## config.mk

```make
export PLATFORM = asap7
export DESIGN_NAME = sc_randomgen
export DESIGN_NICKNAME = d
export VERILOG_FILES = /design/src/rtl/sc_randomgen.sv
export SDC_FILE = /design/constraint.sdc
export NUM_CORES = 1
export LEC_CHECK = 0
export BUFFER_PORTS_ARGS = -buffer_cell BUFx4_ASAP7_75t_R
export CAP_MARGIN = 20
export CORE_MARGIN = 2
export CORE_UTILIZATION = 31
export CORNER = BC
export CTS_BUF_LIST = BUFx8_ASAP7_75t_R
export CTS_CLUSTER_DIAMETER = 5
export CTS_CLUSTER_SIZE = 14
export DETAILED_ROUTE_END_ITERATION = 8
export MAX_ROUTING_LAYER = M5
export SLEW_MARGIN = 20
export SYNTH_ARGS = -nofsm -noshare
export SYNTH_HDL_FRONTEND = slang
export SYNTH_SLANG_ARGS = --single-unit
```

## constraint.sdc

```tcl
# times in ps, capacitances in fF
create_clock -name SC_RANDOMGEN_CLOCK_50 -period 204 [get_ports SC_RANDOMGEN_CLOCK_50]
set_input_delay 20.4 -clock SC_RANDOMGEN_CLOCK_50 [delete_from_list [all_inputs] [get_ports SC_RANDOMGEN_CLOCK_50]]
set_output_delay 20.4 -clock SC_RANDOMGEN_CLOCK_50 [all_outputs]
set_load 2 [all_outputs]
```

## src/rtl/sc_randomgen.sv

```systemverilog
// sc_randomgen: free-running 8-bit Galois LFSR random source.
// A seed request loads a (nonzero) seed. A level run request steps the LFSR
// once every RANDOMGEN_PRESCALE clock edges. Each newly produced value is
// flagged by a one-cycle valid pulse.
//
// Handshake: valid_Out is a registered, single-cycle strobe. It is high for
// exactly the cycle in which data_OutBUS holds a value that was just loaded
// or stepped. There is no back-pressure, so a consumer must accept on valid.
module sc_randomgen #(
  parameter int                               RANDOMGEN_DATAWIDTH = 8,
  parameter logic [RANDOMGEN_DATAWIDTH-1:0]   RANDOMGEN_TAPS      = 8'hB8,
  parameter logic [RANDOMGEN_DATAWIDTH-1:0]   RANDOMGEN_SEED      = 8'hA5,
  parameter int                               RANDOMGEN_PRESCALE  = 4
) (
  input  logic                           SC_RANDOMGEN_CLOCK_50,
  input  logic                           SC_RANDOMGEN_RESET_InHigh,
  input  logic                           SC_RANDOMGEN_run_InLow,
  input  logic                           SC_RANDOMGEN_seed_InLow,
  input  logic [RANDOMGEN_DATAWIDTH-1:0] SC_RANDOMGEN_seed_InBUS,
  output logic [RANDOMGEN_DATAWIDTH-1:0] SC_RANDOMGEN_data_OutBUS,
  output logic                           SC_RANDOMGEN_valid_Out,
  output logic                           SC_RANDOMGEN_busy_Out,
  output logic [1:0]                     SC_RANDOMGEN_state_dbg_o
);

  // Prescaler is at least one bit wide so PRESCALE=1 still elaborates.
  localparam int PW = (RANDOMGEN_PRESCALE > 1) ? $clog2(RANDOMGEN_PRESCALE) : 1;
  localparam logic [PW-1:0] PRESC_LAST = PW'(RANDOMGEN_PRESCALE - 1);

  typedef enum logic [1:0] {
    ST_IDLE = 2'd0,
    ST_RUN  = 2'd1,
    ST_LOAD = 2'd2
  } state_t;

  state_t                           state_q;
  logic [PW-1:0]                    presc_q;
  logic [RANDOMGEN_DATAWIDTH-1:0]   data_q;
  logic                             valid_q;
  logic                             busy_q;

  logic [RANDOMGEN_DATAWIDTH-1:0]   lfsr_next;
  logic [RANDOMGEN_DATAWIDTH-1:0]   seed_sel;
  logic                             seed_req;
  logic                             run_req;

  assign seed_req = ~SC_RANDOMGEN_seed_InLow;
  assign run_req  = ~SC_RANDOMGEN_run_InLow;

  // Galois step and zero-seed substitution; a zero value would lock the LFSR.
  always_comb begin
    lfsr_next = data_q >> 1;
    if (data_q[0]) begin
      lfsr_next = (data_q >> 1) ^ RANDOMGEN_TAPS;
    end
    seed_sel = SC_RANDOMGEN_seed_InBUS;
    if (SC_RANDOMGEN_seed_InBUS == '0) begin
      seed_sel = RANDOMGEN_SEED;
    end
  end

  // Control FSM with registered data, valid and busy outputs.
  // A seed request beats run in every state. Reset beats both.
  always_ff @(posedge SC_RANDOMGEN_CLOCK_50) begin
    if (SC_RANDOMGEN_RESET_InHigh) begin
      state_q <= ST_IDLE;
      presc_q <= '0;
      data_q  <= RANDOMGEN_SEED;
      valid_q <= 1'b0;
      busy_q  <= 1'b0;
    end else if (seed_req) begin
      state_q <= ST_LOAD;
      presc_q <= '0;
      data_q  <= seed_sel;
      valid_q <= 1'b1;
      busy_q  <= 1'b0;
    end else begin
      valid_q <= 1'b0;
      case (state_q)
        ST_IDLE: begin
          presc_q <= '0;
          if (run_req) begin
            state_q <= ST_RUN;
            busy_q  <= 1'b1;
          end else begin
            busy_q  <= 1'b0;
          end
        end
        ST_RUN: begin
          if (!run_req) begin
            // Leaving RUN discards any partial prescale count.
            state_q <= ST_IDLE;
            presc_q <= '0;
            busy_q  <= 1'b0;
          end else if (presc_q == PRESC_LAST) begin
            presc_q <= '0;
            data_q  <= lfsr_next;
            valid_q <= 1'b1;
            busy_q  <= 1'b1;
          end else begin
            presc_q <= presc_q + 1'b1;
            busy_q  <= 1'b1;
          end
        end
        ST_LOAD: begin
          presc_q <= '0;
          if (run_req) begin
            state_q <= ST_RUN;
            busy_q  <= 1'b1;
          end else begin
            state_q <= ST_IDLE;
            busy_q  <= 1'b0;
          end
        end
        default: begin
          state_q <= ST_IDLE;
          presc_q <= '0;
          busy_q  <= 1'b0;
        end
      endcase
    end
  end

  assign SC_RANDOMGEN_data_OutBUS = data_q;
  assign SC_RANDOMGEN_valid_Out   = valid_q;
  assign SC_RANDOMGEN_busy_Out    = busy_q;
  assign SC_RANDOMGEN_state_dbg_o = state_q;

endmodule

```

## asap7_excerpts/config.mk

```make
# Excerpt of asap7/config.mk
# The design's config.mk overrides what is set with ?=.
export DONT_USE_CELLS          = *x1p*_ASAP7* *xp*_ASAP7*
export DONT_USE_CELLS          += SDF* ICG*
export IO_PLACER_H             ?= M4
export IO_PLACER_V             ?= M5
export MIN_ROUTING_LAYER       ?= M2
export MIN_CLK_ROUTING_LAYER   ?= M4
export MAX_ROUTING_LAYER       ?= M7
```

## asap7_excerpts/tech.lef

```lef
# Excerpt of asap7/lef/asap7_tech_1x_201209.lef
LAYER M2
  TYPE ROUTING ;
  DIRECTION HORIZONTAL ;
  WIDTH 0.018 ;
  PITCH 0.045 0.036 ;
END M2
LAYER M3
  TYPE ROUTING ;
  DIRECTION VERTICAL ;
  PITCH 0.036 ;
  WIDTH 0.018 ;
END M3
LAYER M4
  TYPE ROUTING ;
  DIRECTION HORIZONTAL ;
  PITCH 0.048 ;
  WIDTH 0.024 ;
END M4
LAYER M5
  TYPE ROUTING ;
  DIRECTION VERTICAL ;
  PITCH 0.048 ;
  WIDTH 0.024 ;
END M5
LAYER M6
  TYPE ROUTING ;
  DIRECTION HORIZONTAL ;
  PITCH 0.064 ;
  WIDTH 0.032 ;
END M6
LAYER M7
  TYPE ROUTING ;
  DIRECTION VERTICAL ;
  PITCH 0.064 ;
  WIDTH 0.032 ;
  TYPE ROUTING ;
  DIRECTION VERTICAL ;
END M7
# Excerpt of asap7/lef/asap7sc7p5t_28_R_1x_220121a.lef
SITE asap7sc7p5t
  CLASS CORE ;
  SIZE 0.054 BY 0.270 ;
END asap7sc7p5t
```

## asap7_excerpts/setRC.tcl

```tcl
# Excerpt of asap7/setRC.tcl
# Resistance in kohm and capacitance in fF, per um of wire. Final timing uses extracted values instead.
set_layer_rc -layer M2 -resistance 4.62311E-02 -capacitance 1.84542E-01
set_layer_rc -layer M3 -resistance 3.63251E-02 -capacitance 1.53955E-01
set_layer_rc -layer M4 -resistance 2.03083E-02 -capacitance 1.89434E-01
set_layer_rc -layer M5 -resistance 1.93005E-02 -capacitance 1.71593E-01
set_layer_rc -layer M6 -resistance 1.18619E-02 -capacitance 1.76146E-01
set_layer_rc -layer M7 -resistance 1.25311E-02 -capacitance 1.47030E-01
set_wire_rc -signal -resistance 3.23151E-02 -capacitance 1.73323E-01
set_wire_rc -clock -resistance 5.13971E-02 -capacitance 1.44549E-01
```

## asap7_excerpts/cells.lib

```liberty
/* Excerpt of the cell library that the flow read, with its values unchanged. It holds, for a
   selection of cell families, the type with the most total area after synthesis (run 1). It also
   covers part of the worst setup path after layout (run 1). Some of that path's arcs have their
   delay table, with only the index points near the path's slews and loads. Where several tables fit
   an arc's edges, the slowest sets its delay; tables that set no delay on this path are left out.
   The other tables are samples, cut to their first index points. Units and nominal conditions, the
   same in each file, are given once. Other cells, attributes and tables are omitted. */
/* asap7/lib/NLDM/asap7sc7p5t_AO_RVT_FF_nldm_211120.lib.gz */
library (asap7sc7p5t_AO_RVT_FF_nldm_211120) {
  delay_model : table_lookup;
  capacitive_load_unit (1,ff);
  leakage_power_unit : "1pW";
  time_unit : "1ps";
  voltage_unit : "1V";
  nom_temperature : 0;
  nom_voltage : 0.77;
  operating_conditions (PVT_0P77V_0C) {
    process : 1;
    temperature : 0;
    voltage : 0.77;
  }
  lu_table_template (delay_template_7x7_x1) {
    variable_1 : input_net_transition;
    variable_2 : total_output_net_capacitance;
  }
  cell (AO31x2_ASAP7_75t_R) {
    area : 0.23328;
    pin (Y) {
      direction : output;
      function : "(A1 * A2 * A3) + (B)";
      max_capacitance : 92.16;
      timing () {
        related_pin : "A3";
        timing_sense : positive_unate;
        timing_type : combinational;
        cell_fall (delay_template_7x7_x1) {
          index_1 ("20, 40, 80");
          index_2 ("5.76, 11.52");
          values ( \
            "24.4408, 31.4144", \
            "27.9154, 34.9989", \
            "32.9976, 40.1357" \
          );
        }
      }
    }
    pin (A1) {
      direction : input;
      capacitance : 1.23661;
    }
    pin (A2) {
      direction : input;
      capacitance : 1.15767;
    }
    pin (A3) {
      direction : input;
      capacitance : 1.1476;
    }
    pin (B) {
      direction : input;
      capacitance : 0.995971;
    }
  }
}
/* asap7/lib/NLDM/asap7sc7p5t_OA_RVT_FF_nldm_211120.lib.gz */
library (asap7sc7p5t_OA_RVT_FF_nldm_211120) {
  lu_table_template (delay_template_7x7_x1) {
    variable_1 : input_net_transition;
    variable_2 : total_output_net_capacitance;
  }
  cell (OA211x2_ASAP7_75t_R) {
    area : 0.11664;
    pin (Y) {
      direction : output;
      function : "(A1 * B * C) + (A2 * B * C)";
      max_capacitance : 92.16;
      timing () {
        related_pin : "B";
        timing_sense : positive_unate;
        timing_type : combinational;
        when : "(A1 * A2 * C)";
        cell_fall (delay_template_7x7_x1) {
          index_1 ("20, 40");
          index_2 ("1.44, 2.88");
          values ( \
            "30.2822, 33.1619", \
            "37.2423, 40.0897" \
          );
        }
      }
    }
    pin (A1) {
      direction : input;
      capacitance : 0.541166;
    }
    pin (A2) {
      direction : input;
      capacitance : 0.570419;
    }
    pin (B) {
      direction : input;
      capacitance : 0.437017;
    }
    pin (C) {
      direction : input;
      capacitance : 0.447261;
    }
  }
  cell (OAI22x1_ASAP7_75t_R) {
    area : 0.1458;
    leakage_power () {
      value : 120.078;
    }
    pin (Y) {
      direction : output;
      function : "(!A1 * !A2) + (!B1 * !B2)";
      max_capacitance : 46.08;
    }
    pin (A1) {
      direction : input;
      capacitance : 1.19764;
    }
    pin (A2) {
      direction : input;
      capacitance : 1.33519;
    }
    pin (B1) {
      direction : input;
      capacitance : 1.10439;
    }
    pin (B2) {
      direction : input;
      capacitance : 1.24926;
    }
  }
}
/* asap7/lib/NLDM/asap7sc7p5t_SIMPLE_RVT_FF_nldm_211120.lib.gz */
library (asap7sc7p5t_SIMPLE_RVT_FF_nldm_250407) {
  lu_table_template (delay_template_7x7) {
    variable_1 : input_net_transition;
    variable_2 : total_output_net_capacitance;
  }
  cell (AND4x1_ASAP7_75t_R) {
    area : 0.10206;
    cell_leakage_power : 60.849;
    leakage_power () {
      value : 60.849;
    }
    pin (Y) {
      direction : output;
      function : "(A * B * C * D)";
      max_capacitance : 46.08;
    }
    pin (A) {
      direction : input;
      capacitance : 0.65759;
    }
    pin (B) {
      direction : input;
      capacitance : 0.613859;
    }
    pin (C) {
      direction : input;
      capacitance : 0.612111;
    }
    pin (D) {
      direction : input;
      capacitance : 0.630056;
    }
  }
  cell (NAND2x1_ASAP7_75t_R) {
    area : 0.08748;
    cell_leakage_power : 73.0228;
    leakage_power () {
      value : 73.0228;
    }
    pin (Y) {
      direction : output;
      function : "(!A) + (!B)";
      max_capacitance : 46.08;
    }
    pin (A) {
      direction : input;
      capacitance : 1.07898;
    }
    pin (B) {
      direction : input;
      capacitance : 1.08055;
    }
  }
  cell (NOR2x1_ASAP7_75t_R) {
    area : 0.08748;
    cell_leakage_power : 45.8729;
    leakage_power () {
      value : 45.8729;
    }
    pin (Y) {
      direction : output;
      function : "(!A * !B)";
      max_capacitance : 46.08;
    }
    pin (A) {
      direction : input;
      capacitance : 1.08944;
    }
    pin (B) {
      direction : input;
      capacitance : 1.10419;
    }
  }
  cell (NOR3x2_ASAP7_75t_R) {
    area : 0.2916;
    pin (Y) {
      direction : output;
      function : "(!A * !B * !C)";
      max_capacitance : 92.16;
      timing () {
        related_pin : "B";
        timing_sense : negative_unate;
        timing_type : combinational;
        cell_fall (delay_template_7x7) {
          index_1 ("40, 80, 160");
          index_2 ("2.88, 5.76, 11.52");
          values ( \
            "18.8901, 23.7574, 31.7357", \
            "24.6634, 30.8575, 41.2366", \
            "32.6831, 40.75, 54.2569" \
          );
        }
      }
    }
    pin (A) {
      direction : input;
      capacitance : 2.90047;
    }
    pin (B) {
      direction : input;
      capacitance : 2.83544;
    }
    pin (C) {
      direction : input;
      capacitance : 2.63188;
    }
  }
  cell (OR3x2_ASAP7_75t_R) {
    area : 0.10206;
    pin (Y) {
      direction : output;
      function : "(A) + (B) + (C)";
      max_capacitance : 92.16;
      timing () {
        related_pin : "B";
        timing_sense : positive_unate;
        timing_type : combinational;
        cell_fall (delay_template_7x7) {
          index_1 ("5, 10");
          index_2 ("1.44, 2.88");
          values ( \
            "23.9023, 26.8267", \
            "24.965, 27.8852" \
          );
        }
      }
    }
    pin (A) {
      direction : input;
      capacitance : 0.654571;
    }
    pin (B) {
      direction : input;
      capacitance : 0.613134;
    }
    pin (C) {
      direction : input;
      capacitance : 0.643408;
    }
  }
}
/* asap7/lib/NLDM/asap7sc7p5t_SEQ_RVT_FF_nldm_220123.lib */
library (asap7sc7p5t_SEQ_RVT_FF_nldm_220123) {
  lu_table_template (delay_template_7x7) {
    variable_1 : input_net_transition;
    variable_2 : total_output_net_capacitance;
  }
  power_lut_template (passive_power_template_7x1) {
    variable_1 : input_transition_time;
  }
  cell (DFFHQNx1_ASAP7_75t_R) {
    area : 0.2916;
    leakage_power () {
      value : 150.698;
    }
    pin (QN) {
      direction : output;
      function : "IQN";
      max_capacitance : 46.08;
      timing () {
        related_pin : "CLK";
        timing_sense : non_unate;
        timing_type : rising_edge;
        cell_rise (delay_template_7x7) {
          index_1 ("10, 20, 40");
          index_2 ("2.88, 5.76");
          values ( \
            "44.0722, 53.2093", \
            "46.6707, 55.7888", \
            "50.3807, 59.4977" \
          );
        }
      }
    }
    pin (CLK) {
      direction : input;
      capacitance : 0.52201;
      internal_power () {
        when : "(!D * !QN)";
        fall_power (passive_power_template_7x1) {
          index_1 ("5, 10, 20");
          values ( \
            "0.729938, 0.724046, 0.718802" \
          );
        }
      }
    }
    pin (D) {
      direction : input;
      capacitance : 0.62135;
    }
    ff (IQN,IQNN) {
      clocked_on : "CLK";
      next_state : "!D";
    }
  }
}
```

# Word-level counts from Yosys, hierarchy flattened
# Index checks and enable logic that the tools add are counted.
[word_totals]
reg_bits = 14
input_bits = 12
output_inout_bits = 12
[classes]
add_sub_neg = 1
eq_ne = 10
muxes = 16
bitwise = 4
n_reduce_logical = 9
[op_table]
columns = ["cell", "n"]
rows = [
  ["8-bit two-way mux", 6],
  ["8-bit logical NOT", 1],
  ["1-bit two-way mux", 6],
  ["2-bit two-way mux", 3],
  ["2-bit != test, second input constant", 3],
  ["3-bit != test, second input constant", 2],
  ["2-bit case mux with 3 select lines", 1],
  ["3-bit OR reduction", 2],
  ["5-bit OR reduction", 1],
  ["2-bit equality test, second input constant", 2],
  ["2-bit by 1-bit != test with 1-bit output, second input constant", 2],
  ["3-bit inverter with 4-bit output", 1],
  ["2-bit AND reduction", 2],
  ["1-bit inverter", 3],
  ["3-bit AND reduction", 1],
  ["2-bit by 1-bit adder with 2-bit output, second input constant", 1],
  ["2-bit by 1-bit equality test with 1-bit output, second input constant", 1],
  ["2-bit logical NOT", 1],
  ["2-bit OR reduction", 1],
]

# Logic depth before layout (Yosys ltp)
# Gate-level depths: netlist (run 1).
[depth]
depth_word = 6
ltp_mapped = 5
mapped_depth_nobuf = 4

# Worst setup path after synthesis (run 1)
# No wires, ideal clock.
[synth_path]
path_kind = "flip-flop to flip-flop"
from = "register presc_q[0]"
to = "register data_q[0] (netlist: SC_RANDOMGEN_data_OutBUS[0])"
setup_ps = 8.8
arrival_time_ps = 144.4
required_time_ps = 195.2
path_slack_ps = 50.8
stages_incl_launch_ff = 5
period_less_slack_ps = 153.2
path_cell_list = "DFFHQNx1 > NOR3x2 > AO31x2 > OA211x2 > OR3x2"
[synth_via]
elab_chain_cells = 3
[synth_lines]
columns = ["element", "line", "rtl"]
rows = [
  ["from (decl)", "37", "logic [PW-1:0] presc_q;"],
  ["from (signal assigned)", "101", "presc_q <= presc_q + 1'b1;"],
  ["2-bit equality test", "95", "end else if (presc_q == PRESC_LAST) begin"],
  ["2-bit by 1-bit != test with 1-bit output (no line)", "-", ""],
  ["3-bit AND reduction (no line)", "-", ""],
  ["to (signal assigned)", "74", "data_q <= seed_sel;"],
  ["to (signal assigned)", "97", "data_q <= lfsr_next;"],
  ["to (decl)", "38", "logic [RANDOMGEN_DATAWIDTH-1:0] data_q;"],
]
# Every way passes these cells.
# A chain may end at the register's enable or synchronous reset.

# Final worst setup path (run 1)
# Ends and elaborated chain as after synthesis.

# The excerpt's cells in the synthesized netlist (run 1)
[synth_cell_usage]
columns = ["lib_cell", "n", "area_um2"]
rows = [
  ["DFFHQNx1", 14, 4.082],
  ["NAND2x1", 9, 0.787],
  ["AND4x1", 6, 0.612],
  ["OAI22x1", 4, 0.583],
  ["NOR2x1", 6, 0.525],
  ["OA211x2", 4, 0.467],
  ["OR3x2", 4, 0.408],
  ["NOR3x2", 1, 0.292],
  ["AO31x2", 1, 0.233],
  ["other types (14)", 33, 3.047],
  ["total", 82, 11.037],
]

# Cell delays on the worst setup path of the routed design (run 1)
# Loads are pin plus wire capacitance. Wire resistance can move a delay away from a plain table lookup.
[layout_path_start]
path_kind = "flip-flop to flip-flop"
launch_clock_arrival_ps = 33.0
[layout_arcs]
columns = ["lib_cell", "pins", "edge_in_out", "input_wire_delay_ps", "input_slew_ps", "fanout", "load_fF", "arc_delay_ps"]
rows = [
  ["DFFHQNx1", "CLK to QN", "rise to rise", 0.0, 10.0, 4, 5.33, 51.6],
  ["NOR3x2", "B to Y", "rise to fall", 0.4, 40.8, 5, 3.99, 20.8],
  ["AO31x2", "A3 to Y", "fall to fall", 0.4, 22.7, 9, 7.82, 27.0],
  ["OA211x2", "B to Y", "fall to fall", 1.0, 24.3, 1, 0.64, 30.2],
  ["OR3x2", "B to Y", "fall to fall", 0.0, 9.1, 1, 0.91, 23.7],
]
[layout_capture]
arrival_time_ps = 188.2
required_time_ps = 234.1
path_slack_ps = 45.9

==> impl_metrics.ini, run 1 <==
[run_status]
outcome = complete, no violations

[global_route]
grt_pass1_vias = 788
track_usage_pct = 3.82
grt_remaining_overflow = 0
grt_pass1_wl_um = 367
grt_max_degree = 11

[critical_path]
end_kind = flop
cp.required_ps = 234
crit_start = presc_q[0]
cp.arrival_ps = 188
path_depth = 4
cp_slowest_cell = DFFHQNx1
endpoint = SC_RANDOMGEN_data_OutBUS[0]
worst-r2r-cell-count = 4
crit_type = reg -> reg
rrSetupSlack_ps = 46
r2r_start = presc_q[0]
max_stage_delay_ps = 52
worstPathCellList = NOR3x2 > AO31x2 > OA211x2 > OR3x2
timing.rr.end = SC_RANDOMGEN_data_OutBUS[0]
path_buf_inv = 0
crit_fanout = 9
start_kind = flop
crit_family = compound AO/OA/AOI/OAI gates

[final_layout]
drive_gt1_share_pct = 44.8
multiInputGateArea_um2 = 5.63
area_growth_pct = 33.4
post-route-cell-area_um2 = 14.7
fillers = 171
nets = 118
regArea_um2 = 4.08
final_core_util_pct = 44.1
antenna_cells = 0

[die]
die_area_um2 = 99.3
core-area_um2 = 33.4
rows = 21
die_w_um = 9.97
start_util_pct = 33.1
io_pins = 24
die_h_um = 9.97

[job]
max_cap_violations = 0

[clocking]
clock_latency_ps = 33
cts_resized = 0
postCtsHoldBufs = 0
cts_buffers = 3
cts_setup_buffers = 0
cts_buffer_depth = 2
cts_tree = built
cts_root_buf = BUFx8
cts.clk_slew.worst_paths_ps = 10
tritoncts_num_sinks = 14
htreeDepth = 1

[routing]
wl_per_cell_um = 1.54
ant_nets = 0
vias = 764
drt-total-wl_um = 226
remaining_drc_errors = 0
viasPerCell = 5.20
first_pass_iters = 2
first_iter_violations = 12

[placement]
gp_congestion = 0.544
numPortBuffers = 23
place_area_um2 = 14.0
post-dp-hpwl_um = 189

[yosys]
syn_nets = 94
avgSynthCellArea_um2 = 0.135
synth_cells = 82
yosysSeqAreaShare_pct = 37.0
ys_types = 23
synth.ff_latch_count = 14
synth_area_um2 = 11.0
yosysWarnings = 1

[power_and_ir_drop]
p_comb_share_pct = 18.0
p_seq_share_pct = 39.4
p_int_uw = 228
vdd_ir_drop_max_uv = 8460
pwr-share-clk_pct = 42.6
p_sw_uw = 67.6
swShare_pct = 22.8
power.density_mw_per_mm2 = 20100
p_leak_uw = 0.00880

[timing]
slew_violations = 0
slew_headroom_pct = 81.0
fin_tns_setup_ps = 0
finalHoldViolCount = 0
worstMarginPinSlew_ps = 60.7
skew_ps = 1.03
fin_crit_ps = 158
fmax_mhz = 6330
period_share_pct = 77.5
rsz0062_at_grt = no
setup_viol_count_final = 0

[hold_path]
min_path_type = in -> reg
[power groups by stage]
stage | combinational (µW) | sequential, µW | clock (µW)
detailed placement | 53.6 | 119 | 0
finish | 53.1 | 117 | 126
global placement | 53.5 | 119 | 0
floorplan | 38.8 | 116 | 0
global route | 55.6 | 117 | 130
CTS | 53.8 | 117 | 127
[cells in the mapped netlist, drive strengths merged]
cell type,number,share of area (%)
AND2,1,0.79
AND4,6,5.5
AO21,4,3.2
AO31,1,2.1
BUF,4,5.3
DFFHQN,14,37
INV,14,6.7
NAND2,9,7.1
NOR2,6,4.8
NOR3,1,2.6
OA21,2,1.8
OA211,4,4.2
OAI21,1,1.1
OAI22,4,5.3
OR3,4,3.7
OR4,2,1.8
OR5,1,1.1
XNOR2,3,4.4
XOR2,1,1.5
[state kept, by name, summed over array words and instances (netlist names)]
| register | flops |
|---|---|
| SC_RANDOMGEN_busy_Out | 1 |
| SC_RANDOMGEN_data_OutBUS | 8 |
| SC_RANDOMGEN_state_dbg_o | 2 |
| SC_RANDOMGEN_valid_Out | 1 |
| presc_q | 2 |
[layout make-up]
class / instances / area share, %
inverters: 14 / 5.05
flip-flops and latches: 14 / 27.7
clock buffers: 4 / 4.75
multi-input cells: 50 / 38.2
well taps: 42 / 8.32
repair buffers: 23 / 15.9
[kinds of logic (layout without fill, tap and decap cells)]
logic type | count (synthesis) | after routing | synth area share (%)
flip-flops | 14 | 14 | 37.0
XOR/XNOR | 4 | 4 | 5.81
AND/OR/NAND/NOR | 30 | 30 | 27.5
AO/OA/AOI/OAI | 16 | 16 | 17.7
buffers and inverters | 18 | 41 | 12.0
[layer usage]
metal	global-route usage, %	routed length [µm]	vias up
M1	-	-	321
M4	2.20	32	16
M3	5.22	98	47
M7	-	0	-
M2	5.27	78	380
M6	-	0	0
M5	1.90	17	0
[worst reg2reg max path, stage by stage, from the launching register on]
cell      delay [ps]
DFFHQNx1          52
NOR3x2            21
AO31x2            27
OA211x2           31
OR3x2             24
[through the flow]
stage                     power (µW)  setup WS, ps  hold WS (ps)  instances
after global placement           173          46.2          40.5        143
after CTS                        297          47.4          5.40        147
after global routing             303          43.5          5.54        147
final                            296          45.9          5.44        147
after floorplan                  155          50.8          23.6         82
after detailed placement         173          44.4          41.1        143
[how the worst min path moves through the flow]
| stage | start | to | slack [ps] | cells after the start |
|---|---|---|---|---|
| floorplan | SC_RANDOMGEN_seed_InBUS[1] | SC_RANDOMGEN_data_OutBUS[1] | 24 | 2 |
| global placement | SC_RANDOMGEN_RESET_InHigh | SC_RANDOMGEN_data_OutBUS[6] | 41 | 2 |
| detailed placement | SC_RANDOMGEN_RESET_InHigh | SC_RANDOMGEN_data_OutBUS[6] | 41 | 2 |
| CTS | SC_RANDOMGEN_RESET_InHigh | SC_RANDOMGEN_data_OutBUS[6] | 5 | 2 |
| global route | SC_RANDOMGEN_RESET_InHigh | SC_RANDOMGEN_data_OutBUS[6] | 6 | 2 |
| finish | SC_RANDOMGEN_RESET_InHigh | SC_RANDOMGEN_data_OutBUS[6] | 5 | 2 |
[layout by cell type (no fill, tap or decap), drive strengths merged]
cell type / count
NOR2: 6
OR3: 4
NOR3: 1
XOR2: 1
OR4: 2
BUF: 27
INV: 14
AO31: 1
NAND2: 9
OAI21: 1
DFFHQN: 14
XNOR2: 3
OR5: 1
AND2: 1
OA21: 2
AO21: 4
OAI22: 4
OA211: 4
AND4: 6
Note: power is estimated with default switching activity, not from simulation.
==> run 2: changes to the inputs <==
Clock period 204 ps to 140 ps, I/O delays scaled along.
==> run 2 against run 1 <==
  * The run now ends with setup timing unresolved
  * Wire length up 9.3%
  * Cell count increased by 10%
  * Clock power increased by 45%
  * Sequential cell count unchanged
  * Worst hold slack lost 4.2 ps
  * Maximum frequency is 13% higher
  * Sequential power rose by 44%
  * Combinational power grew 70%
  * Setup slack got worse by 46 ps
  * Total power grew 49%
  * Cell area increased by 10%
  * Critical path type unchanged
  * Largest cell class unchanged
==> impl_metrics.ini, run 2 (synthesized netlist as in run 1, its figures left out) <==
[final_layout]
fillers = 176
drive_gt1_share_pct = 53.3
antenna_cells = 0
layout_common_cells = 22 x BUFx4, 13 x BUFx3, 12 x DFFHQNx1
area_growth_pct = 46.8
nets = 133
final_cell_count_no_fill = 162
largest_reg_flops = 8
final_common_cell = BUFx4

[timing]
setup_ws_ps = -0.00899
slew_violations = 0
setup_viol_count_final = 1
finalHoldViolCount = 0
fin_crit_ps = 140
hold_ws_ps = 1.26
rsz0062_at_grt = yes
fmax_mhz = 7140
period_share_pct = 100
worstMarginPinSlew_ps = 40.9
skew_ps = 0.950
slew_headroom_pct = 87.2

[power_and_ir_drop]
vdd_ir_drop_max_uv = 11200
p_leak_uw = 0.0106
power.density_mw_per_mm2 = 27300

[run_status]
outcome = complete, but fails checks
failed_checks = setup timing

[clocking]
cts.clk_slew.worst_paths_ps = 10
postCtsHoldBufs = 0
cts_buffer_depth = 2
cts_root_buf = BUFx8
htreeDepth = 1
tritoncts_num_sinks = 14
cts_tree = built
cts_buffers = 3
clock_latency_ps = 33

[critical_path]
crit_type = reg -> reg
rrSetupSlack_ps = -0.009
worst-r2r-cell-count = 5
r2r_start = presc_q[1]
crit_fanout = 6
cp.required_ps = 170
start_kind = flop
timing.rr.end = SC_RANDOMGEN_data_OutBUS[5]
cp.arrival_ps = 170
end_kind = flop

[global_route]
track_usage_pct = 4.19
grt_pass1_vias = 859
grt_pass1_wl_um = 399
grt_remaining_overflow = 0
grt_max_degree = 10

[placement]
pre_cts_slack_ps = -3.77
gp_congestion = 0.529
post-dp-hpwl_um = 209
numPortBuffers = 23
place_inst = 156

[die]
start_util_pct = 33.1
die_area_um2 = 99.3
die_w_um = 9.97
io_pins = 24
rows = 21
die_h_um = 9.97
core-area_um2 = 33.4

[routing]
vias = 835
first_iter_violations = 12
viasPerCell = 5.15
wl_per_cell_um = 1.52
drt-total-wl_um = 247
remaining_drc_errors = 0
first_pass_iters = 4
ant_nets = 0

[job]
max_cap_violations = 0

[hold_path]
min_to = SC_RANDOMGEN_data_OutBUS[1]
hold_start = SC_RANDOMGEN_seed_InBUS[1]
min_path_type = in -> reg
hold_depth = 3
==> run 2: changes by cell type in the layout (fill, tap and decap cells not counted), sizes merged <==
cell / before / now
BUF: 27 / 42
==> run 2: final cells by class <==
type / count / area, µm² / area share [%]
clock buffer: 4 / 0.700 / 4.32
tap: 42 / 1.22 / 7.56
timing repair buffer: 38 / 3.79 / 23.4
inverter: 14 / 0.744 / 4.59
multi-input combinational: 50 / 5.63 / 34.7
sequential: 14 / 4.11 / 25.4
==> run 2: critical path: stages, from the launching register on <==
cell	delay [ps]
DFFHQNx1	39
BUFx3	17
NOR3x2	9
AO31x2	20
OA211x2	28
OR3x2	23
==> run 2: stage by stage <==
stage | power (µW) | area, µm² | setup TNS (ps) | util, %
detailed placement | 262 | 15.2 | -14.3 | 45.7
finish | 442 | 16.2 | -0.00899 | 48.5
global placement | 261 | 15.2 | -12.5 | 45.7
floorplan | 226 | 11.1 | -27.2 | -
global route | 453 | 16.2 | -3.50 | 48.5
CTS | 442 | 16.0 | 0 | 48.0
==> run 2: metal layers <==
metal  vias to the layer above  track usage, %  wire, µm
M7                           -               -         0
M6                           0               -         0
M5                           0            2.65        20
M4                          18            1.71        20
M3                          34            5.59       114
M2                         432            6.08        91
M1                         351               -         -
==> run 2: timing repair <==
| item | CTS | global route |
|---|---|---|
| pin swaps | 0 | 1 |
| endpoints found under the setup margin | 4 | 9 |
| resized for setup | 0 | 4 |
| setup buffers | 1 | 1 |
==> run 2: worst max path at each step <==
| stage | endpoint | start | depth (start not counted) |
|---|---|---|---|
| final | SC_RANDOMGEN_data_OutBUS[5] | presc_q[1] | 5 |
| after global routing | SC_RANDOMGEN_data_OutBUS[7] | presc_q[1] | 5 |
| after CTS | SC_RANDOMGEN_data_OutBUS[5] | presc_q[1] | 5 |
| after detailed placement | SC_RANDOMGEN_data_OutBUS[6] | presc_q[1] | 4 |
| after global placement | SC_RANDOMGEN_data_OutBUS[3] | presc_q[1] | 4 |
| after floorplan | SC_RANDOMGEN_data_OutBUS[0] | presc_q[0] | 4 |
==> run 2: power by group <==
part           switching [µW]  leakage [µW]  internal (µW)
Clock                    54.4      0.000609            129
Combinational            37.2       0.00769           53.0
Sequential               8.38       0.00226            160
==> run 3: changes to the inputs <==
Settings changed: SKIP_LAST_GASP from default to 1.
==> run 3 against run 2 <==
  * Die area unchanged
  * Core utilization about the same
  * Clock skew about the same
  * The run still ends with setup timing unresolved
  * Clock-buffer cell count unchanged
  * Cell area about the same
==> impl_metrics.ini, run 3 (synthesized netlist as in run 1, its figures left out) <==
[run_status]
outcome = complete, but fails checks
failed_checks = setup timing

[die]
die_area_um2 = 99.3
start_util_pct = 33.1
die_w_um = 9.97
die_h_um = 9.97
rows = 21
io_pins = 24
core-area_um2 = 33.4

[clocking]
cts_buffer_depth = 2
clock_latency_ps = 33
cts.clk_slew.worst_paths_ps = 10
cts_tree = built
htreeDepth = 1
cts_buffers = 3
tritoncts_num_sinks = 14
cts_root_buf = BUFx8

[global_route]
grt_pass1_wl_um = 399
grt_pass1_vias = 859
grt_max_degree = 10
grt_remaining_overflow = 0
track_usage_pct = 4.19

[hold_path]
min_path_type = in -> reg

[critical_path]
cp.arrival_ps = 170
end_kind = flop
crit_fanout = 6
start_kind = flop
cp.required_ps = 170
crit_type = reg -> reg

[placement]
gp_congestion = 0.529
post-dp-hpwl_um = 209
numPortBuffers = 23

[timing]
fin_crit_ps = 140
period_share_pct = 100
slew_violations = 0
rsz0062_at_grt = yes
setup_viol_count_final = 1
hold_ws_ps = 1.23
setup_ws_ps = -0.0381
worstMarginPinSlew_ps = 40.9
fmax_mhz = 7140
skew_ps = 0.967
finalHoldViolCount = 0
slew_headroom_pct = 87.2

[routing]
wl_per_cell_um = 1.53
first_pass_iters = 4
drt-total-wl_um = 248
viasPerCell = 5.15
remaining_drc_errors = 0
ant_nets = 0
first_iter_violations = 12
vias = 834

[final_layout]
area_growth_pct = 46.6
multiInputGateArea_um2 = 5.63
regArea_um2 = 4.11
antenna_cells = 0
fillers = 177
layout_common_cells = 23 x BUFx4, 13 x BUFx3, 12 x DFFHQNx1
nets = 133
largest_reg_flops = 8
final_common_cell = BUFx4
drive_gt1_share_pct = 53.3

[power_and_ir_drop]
power.density_mw_per_mm2 = 27300
vdd_ir_drop_max_uv = 11200
finalPower_uw = 442
p_leak_uw = 0.0105

[job]
max_cap_violations = 0
[run 3: cell types whose count changed in the layout (fill, tap and decap cells not counted)]
cell,change
BUFx4f,-1
BUFx4,+1
[run 3: repair_timing]
action	in CTS	in global routing
setup buffers	1	1
gates resized for setup	0	3
hold buffers	0	0
cloned	0	0
setup endpoints to repair	4	9
pin swaps	0	1
[run 3: cell type report]
cell class                      instances  share of cell area (%)
Sequential cell                        14                    25.4
Tap cell                               42                    7.57
Multi-Input combinational cell         50                    34.8
Clock buffer                            4                    4.32
Inverter                               14                    4.59
Timing Repair Buffer                   38                    23.3
[run 3: worst paths after layout]
kind | start | to | slack (ps) | depth (start not counted)
setup / recovery | presc_q[1] | SC_RANDOMGEN_data_OutBUS[5] | -0.04 | 5
hold / removal | SC_RANDOMGEN_seed_InBUS[1] | SC_RANDOMGEN_data_OutBUS[1] | 1 | 3
setup reg to reg | presc_q[1] | SC_RANDOMGEN_data_OutBUS[5] | -0.04 | 5
hold reg to reg | SC_RANDOMGEN_data_OutBUS[1] | SC_RANDOMGEN_data_OutBUS[1] | 53 | 2
[run 3: through the flow]
step	instances	setup TNS, ps	cell area (µm²)	utilization (%)	setup WS (ps)
floorplan	82	-27.2	11.1	-	-6.79
global placement	156	-12.5	15.2	45.7	-3.55
detailed placement	156	-14.3	15.2	45.7	-3.77
CTS	161	0	16.0	48.0	0.529
global route	162	-4.20	16.2	48.5	-1.07
finish	162	-0.0381	16.2	48.5	-0.0381
[run 3: metal layers]
| metal | track usage [%] | up-vias | wire length [µm] |
|---|---|---|---|
| M4 | 1.71 | 18 | 20 |
| M3 | 5.59 | 34 | 114 |
| M2 | 6.08 | 431 | 92 |
| M7 | - | - | 0 |
| M6 | - | 0 | 0 |
| M5 | 2.65 | 0 | 20 |
| M1 | - | 351 | - |
[run 3: worst max-delay path, cell delays in order, from the launching register on]
cell	delay [ps]
DFFHQNx1	39
BUFx3	17
NOR3x2	9
AO31x2	20
OA211x2	28
OR3x2	23
[run 3: where the power goes]
| group | switching (µW) | leakage (µW) | internal (µW) |
|---|---|---|---|
| logic | 37.1 | 0.00767 | 52.9 |
| clock network | 54.6 | 0.000609 | 129 |
| registers | 8.40 | 0.00226 | 160 |
